## src/rtl/mac_learning_table.sv

```systemverilog
// MAC learning/forwarding table: learns source MACs per port and resolves destination lookups.
// Includes hardware aging, station-move detection, oldest-entry eviction and port/global flush.
module mac_learning_table #(
  parameter int NUM_PORTS       = 4,
  parameter int NUM_ENTRIES     = 16,
  parameter int AGE_WIDTH       = 4,
  parameter int AGE_LIMIT       = 15,
  parameter int AGE_TICK_CYCLES = 1024,
  localparam int PW = (NUM_PORTS > 1) ? $clog2(NUM_PORTS) : 1,
  localparam int IW = $clog2(NUM_ENTRIES)
) (
  input  logic          clk,
  input  logic          rst_n,
  input  logic          learn_req_i,
  input  logic [47:0]   learn_addr_i,
  input  logic [PW-1:0] learn_port_i,
  input  logic          lookup_req_i,
  input  logic [47:0]   lookup_addr_i,
  input  logic          flush_req_i,
  input  logic          flush_all_i,
  input  logic [PW-1:0] flush_port_i,
  output logic          lookup_valid_o,
  output logic          lookup_hit_o,
  output logic [PW-1:0] lookup_port_o,
  output logic          lookup_flood_o,
  output logic          station_move_o,
  output logic          evict_o,
  output logic          learn_drop_o,
  output logic [IW:0]   entry_count_o
);

  localparam int TW = $clog2(AGE_TICK_CYCLES);
  localparam int CW = IW + 1;

  logic [TW-1:0]        presc;
  logic                 tick;
  logic [NUM_ENTRIES-1:0] valid, valid_nxt;
  logic [47:0]          mac  [NUM_ENTRIES];
  logic [PW-1:0]        port [NUM_ENTRIES];
  logic [AGE_WIDTH-1:0] age  [NUM_ENTRIES];

  logic [NUM_ENTRIES-1:0] learn_match, lookup_match, flush_match;
  logic                 learn_hit, lookup_hit, table_full;
  logic [IW-1:0]        learn_idx, lookup_idx, free_idx, oldest_idx, wr_idx;
  logic [AGE_WIDTH-1:0] oldest_age;
  logic                 learn_ok, move, evict, drop;
  logic [CW-1:0]        count_nxt;

  assign tick = (presc == TW'(AGE_TICK_CYCLES - 1));

  always_comb begin
    learn_match  = '0;
    lookup_match = '0;
    flush_match  = '0;
    learn_idx    = '0;
    lookup_idx   = '0;
    for (int i = 0; i < NUM_ENTRIES; i++) begin
      learn_match[i]  = valid[i] && (mac[i] == learn_addr_i);
      lookup_match[i] = valid[i] && (mac[i] == lookup_addr_i);
      flush_match[i]  = flush_req_i && (flush_all_i || (valid[i] && (port[i] == flush_port_i)));
      if (learn_match[i])  learn_idx  = IW'(i);
      if (lookup_match[i]) lookup_idx = IW'(i);
    end
    learn_hit  = |learn_match;
    lookup_hit = |lookup_match;
    table_full = &valid;

    // descending scan so the lowest free index wins
    free_idx = '0;
    for (int i = NUM_ENTRIES - 1; i >= 0; i--) begin
      if (!valid[i]) free_idx = IW'(i);
    end

    // strict compare keeps the lowest index on equal ages
    oldest_idx = '0;
    oldest_age = age[0];
    for (int i = 1; i < NUM_ENTRIES; i++) begin
      if (age[i] > oldest_age) begin
        oldest_age = age[i];
        oldest_idx = IW'(i);
      end
    end

    learn_ok = learn_req_i && !flush_req_i && !learn_addr_i[40];
    drop     = learn_req_i && (flush_req_i || learn_addr_i[40]);
    move     = learn_ok && learn_hit && (port[learn_idx] != learn_port_i);
    evict    = learn_ok && !learn_hit && table_full;
    wr_idx   = learn_hit ? learn_idx : (table_full ? oldest_idx : free_idx);

    valid_nxt = valid;
    count_nxt = '0;
    for (int i = 0; i < NUM_ENTRIES; i++) begin
      if (flush_match[i])
        valid_nxt[i] = 1'b0;
      else if (learn_ok && (wr_idx == IW'(i)))
        valid_nxt[i] = 1'b1;
      else if (tick && valid[i] && (age[i] == AGE_WIDTH'(AGE_LIMIT)))
        valid_nxt[i] = 1'b0;
      count_nxt = count_nxt + CW'(valid_nxt[i]);
    end
  end

  always_ff @(posedge clk or negedge rst_n) begin
    if (!rst_n) begin
      presc          <= '0;
      valid          <= '0;
      entry_count_o  <= '0;
      station_move_o <= 1'b0;
      evict_o        <= 1'b0;
      learn_drop_o   <= 1'b0;
      lookup_valid_o <= 1'b0;
      lookup_hit_o   <= 1'b0;
      lookup_flood_o <= 1'b0;
      lookup_port_o  <= '0;
      for (int i = 0; i < NUM_ENTRIES; i++) begin
        mac[i]  <= '0;
        port[i] <= '0;
        age[i]  <= '0;
      end
    end else begin
      presc          <= tick ? '0 : presc + TW'(1);
      valid          <= valid_nxt;
      entry_count_o  <= count_nxt;
      station_move_o <= move;
      evict_o        <= evict;
      learn_drop_o   <= drop;

      // lookup sees the table as it was before this cycle's updates
      lookup_valid_o <= lookup_req_i;
      lookup_hit_o   <= lookup_req_i && !lookup_addr_i[40] && lookup_hit;
      lookup_flood_o <= lookup_req_i && (lookup_addr_i[40] || !lookup_hit);
      lookup_port_o  <= (lookup_req_i && !lookup_addr_i[40] && lookup_hit) ? port[lookup_idx] : '0;

      for (int i = 0; i < NUM_ENTRIES; i++) begin
        if (learn_ok && (wr_idx == IW'(i))) begin
          mac[i]  <= learn_addr_i;
          port[i] <= learn_port_i;
          age[i]  <= '0;
        end else if (tick && valid[i] && (age[i] != AGE_WIDTH'(AGE_LIMIT))) begin
          age[i] <= age[i] + AGE_WIDTH'(1);
        end
      end
    end
  end

endmodule
```

## config.mk

```make
export PLATFORM = ihp-sg13g2
export DESIGN_NAME = mac_learning_table
export DESIGN_NICKNAME = d
export VERILOG_FILES = /design/src/rtl/mac_learning_table.sv
export SDC_FILE = /design/constraint.sdc
export NUM_CORES = 2
export LEC_CHECK = 0
export BUFFER_PORTS_ARGS = -buffer_cell sg13g2_buf_4
export CORE_MARGIN = 20
export CORE_UTILIZATION = 30
export DETAILED_ROUTE_END_ITERATION = 6
export PLACE_DENSITY_LB_ADDON = 0.2
export SLEW_MARGIN = 20
export SYNTH_ARGS = -nofsm -noshare
export SYNTH_HDL_FRONTEND = slang
export SYNTH_SLANG_ARGS = --single-unit
```

## constraint.sdc

```tcl
create_clock -name clk -period 14.1 [get_ports clk]
set_input_delay 2.115 -clock clk [delete_from_list [all_inputs] [get_ports clk]]
set_output_delay 2.115 -clock clk [all_outputs]
set_load 0.005 [all_outputs]
```

==> results by stage <==
Placement:
- The count of input and output buffers is roughly 120.
- The minimum setup slack after placement is ~5 ns.
- At the end of routability-driven placement, the weighted congestion stood at about 0.60.
- The cell area after placement is about 110000 µm².
- The HPWL after detailed placement is between 300000 and 400000 µm.

Timing:
- Setup slack closes at ~4.8 ns.
- Setup violations remaining at the end of the flow were counted as 0.
- Hold timing on the final database bottoms out at a slack of 0.280 ns.
- The post-layout minimum cycle time is 9.32 ns.
- The max-fanout violation count is 1.
- Between clock sinks in the finished design, the worst skew comes to around 0.027 ns.
- The count of final max-slew check failures is 0.
- The final clock period utilization by the worst path is 0.661.
- Setup repair after global routing left no endpoint under its margin.
- The measured slew at the worst slew-check pin is approximately 1.3 ns.
- The remaining max-slew budget at the tightest pin is 0.477.
- Derived from the worst setup path, the maximum achievable clock frequency is about 110 MHz.
- The setup total negative slack is 0 ns.
- The count of endpoints failing hold in the final timing report is 0.

Clock tree:
- The clock slew seen by the registers of the worst setup and hold paths is approximately 0.030 ns.
- The later pin in the worst-skew pair is clocked with a latency of roughly 0.44 ns.
- Hold repair after CTS inserted 0 buffers.
- Clock tree synthesis inserted a total of 162 buffers.
- The maximum number of buffers from clock root to sink is 4.
- The number of cells upsized or downsized after cts is 0.
- The TritonCTS clock tree is done.
- The root buffer cell is buf_16.
- Once the clock tree was built, the setup fixing pass inserted 0 buffers.
- The count of clock tree sinks is about 900.
- The clock tree synthesis step divided the H-tree into 5 levels.

Yosys:
- The synthesized net count is around 7100.
- The synthesized netlist contains 43 unique library cells.
- For this run, the register share of the synthesized area comes to 0.404.
- The netlist area before placement is around 110000 µm².
- The post-synthesis register bit count is approximately 900.
- In the synthesized netlist the dominant register cell turns out to be dfrbpq_1.
- The number of instances in the synthesized netlist is 6985.
- The mean post-synth cell area is approximately 16 µm².
- The Yosys warning count is 1.

Global routing:
- The final global-route overflow total is 0.
- The first-pass GRT wire length is around 570000 µm.
- The overall track demand over capacity in global routing is 0.132.
- The number of antenna violations at the first check in global routing came to 2.
- The maximum number of pins on one net before global-route repair is 17.
- The via count of the first global-routing pass is between 50000 and 60000.

Setup path:
- The data arrival time at the worst-slack endpoint is a little under 10 ns.
- The library cell appearing most often on the critical path is a221oi_1.
- Along the worst path, the maximum fanout reaches 8.
- STA classifies the critical path endpoint as a flip-flop.
- The startpoint type of the worst setup path is a flip-flop.
- For the worst setup path, the data required time is between 10 and 15 ns.
- The delay contributed by the slowest stage of the critical path is just under 0.9 ns.
- The slowest stage of the critical path belongs to the cell nor2_1.
- The worst setup path is of the flip-flop to flip-flop kind.

Route:
- After detailed routing, the average wire length per cell comes to about 62 µm.
- The total wirelength of the detailed-routed design is roughly 440000 µm.
- Using the TritonRoute via totals, the vias-per-cell ratio works out to around 8.
- The remaining design rule violation count is 0.
- The post-route antenna net violation count is 0.
- The first detailed-routing pass took 5 iterations.
- The routed layout has 57000 vias.
- The count of routing violations after the opening detailed-route iteration is roughly 6000.

Floorplanning:
- In this run the count of I/O pins placed on the die edge is approximately 120.
- The starting utilization of the core area is 0.302.
- The number of tap instances is 0.
- The number of rows in the core area is roughly 160.
- The die is 644 µm wide.
- The floorplan step set the die height to between 600 and 700 µm.
- The total die area is about 410000 µm².
- The core region is roughly 360000 µm².

Layout:
- The number of nets in the layout is between 7000 and 8000.
- The cell area after layout is 117000 µm².
- The fill cell total of the finished layout is about 24000.
- The area growth from synthesis to final layout is 7.02%.
- In the final layout, the share of cells above drive strength 1 is 0.0487.

Pwr:
- IR analysis of the VDD net gives a maximum drop of between 0.0015 and 0.002 V.
- The power density of the placed cells is approximately 62 nW/µm².
- The analysis attributes to cell leakage a power of 16.0 µW.

Run:
- The tool flagged a number of max-cap violations equal to 0.

Status:
- The run finished, with violations left.
- The final reports fail on fanout limit.

Hold path:
- The worst hold path belongs to the class flip-flop to flip-flop.
-- routing by layer --
metal | wire length, µm | up-vias | global-route usage | part of all wire
Metal1 | - | 24500 | - | -
Metal2 | 184000 | 28400 | 0.278 | 0.42
Metal3 | 210000 | 3683 | 0.232 | 0.48
Metal4 | 39500 | 392 | 0.0169 | 0.090
Metal5 | 7670 | - | 0.00567 | 0.017
-- registers in the layout, summed over array words and instances (netlist names) --
register	cells
age	64
entry_count_o	5
evict_o	1
learn_drop_o	1
lookup_flood_o	1
lookup_hit_o	1
lookup_port_o	2
lookup_valid_o	1
mac	768
port	32
presc	10
station_move_o	1
valid	16
-- layout by cell type, fill, tap and decap left out, types with 2 or more instances in the layout --
cell      instances
a21o_1           53
a21o_2            3
a21oi_1         147
a21oi_2          13
a221oi_1        130
a22oi_1         235
and2_1           63
and3_1           27
and3_2            2
and4_1           34
buf_1           722
buf_16          177
buf_2             4
buf_4           118
dfrbpq_1        903
inv_1           432
mux2_1          442
mux4_1           11
nand2_1         557
nand2_2           5
nand2b_1         94
nand2b_2          2
nand3_1         138
nand3b_1         12
nand4_1         282
nor2_1          212
nor2_2            6
nor2b_1          45
nor3_1           80
nor3_2            6
nor4_1          201
nor4_2            5
o21ai_1         620
or2_1            36
or3_1            11
or4_1            14
xnor2_1         738
xor2_1          504
-- cell usage after synthesis, types with 6 or more instances --
cell type | number | area, µm²
nor2_2 | 6 | 65.3
mux2_1 | 442 | 8020
a221oi_1 | 130 | 1890
nor3_1 | 80 | 726
nor2b_1 | 45 | 408
or3_1 | 11 | 140
mux4_1 | 11 | 419
inv_1 | 431 | 2350
buf_1 | 833 | 6050
or4_1 | 14 | 203
xnor2_1 | 738 | 10700
nor3_2 | 6 | 98.0
nand3b_1 | 12 | 152
buf_8 | 20 | 472
buf_4 | 29 | 421
or2_1 | 36 | 327
a21o_1 | 53 | 673
buf_2 | 35 | 318
o21ai_1 | 620 | 5620
and3_1 | 27 | 343
nor2_1 | 212 | 1540
xor2_1 | 504 | 7320
dfrbpq_1 | 903 | 44200
nand4_1 | 282 | 3070
nand2b_1 | 94 | 853
a21oi_1 | 147 | 1330
a22oi_1 | 235 | 2550
nand3_1 | 138 | 1250
a21oi_2 | 13 | 189
and4_1 | 34 | 494
and2_1 | 63 | 572
nand2_1 | 557 | 4040
nor4_1 | 201 | 2190
-- per-stage QoR --
| step | total power (µW) | cells | util |
|---|---|---|---|
| 2_1_floorplan | 4150 | 6985 | - |
| 3_3_place_gp | 4510 | 6910 | 0.301 |
| 3_5_place_dp | 4500 | 6910 | 0.301 |
| 4_1_cts | 7240 | 7088 | 0.323 |
| 5_1_grt | 7420 | 7088 | 0.323 |
| 6_report | 7300 | 7089 | 0.323 |
-- worst max-delay path: cells and delay by family (launching register included) --
kind,cells,cell delay [ns]
simple gates,18,4.20
compound gates,19,3.76
buf+inv,5,0.77
flops,1,0.24
mux,1,0.21
-- layout make-up --
type                            count  area [µm²]  share of cell area
Multi-Input combinational cell   4731       55500               0.474
Sequential cell                   903       44200               0.378
Clock buffer                      177        8030              0.0685
Timing Repair Buffer              844        6990              0.0597
Inverter                          432        2350              0.0201
Clock inverter                      1        5.44           0.0000465
Antenna cell                        1        5.44           0.0000465
-- path summary, 6_finish.rpt --
| kind | slack, ns | endpoint | cells past startpoint | from |
|---|---|---|---|---|
| max in group asynchronous | 9.59 | age[57]$_DFFE_PN0P_ | 11 | rst_n |
| setup / recovery | 4.78 | entry_count_o[3]$_DFF_PN0_ | 43 | age[62]$_DFFE_PN0P_ |
| hold reg to reg | 0.28 | presc[3]$_DFF_PN0_ | 1 | presc[3]$_DFF_PN0_ |
| hold / removal | 0.28 | presc[3]$_DFF_PN0_ | 1 | presc[3]$_DFF_PN0_ |
| min in group asynchronous | 1.88 | mac[347]$_DFFE_PN0P_ | 1 | rst_n |
| setup reg to reg | 4.78 | entry_count_o[3]$_DFF_PN0_ | 43 | age[62]$_DFFE_PN0P_ |
-- kinds of logic after synthesis --
family                    synth area share
DFF                                  0.404
xor gates and xnor gates             0.165
buffers and inverters               0.0886
muxes                               0.0773
and+or+nand+nor                      0.153
AOI/OAI and AO/OA                    0.112
-- where the power goes --
part / switching [µW] / total (µW) / internal, µW
clock: 946 / 2790 / 1830
sequential: 102 / 3680 / 3570
combinational: 541 / 834 / 292
No activity file was read; power rests on OpenSTA's default activity.
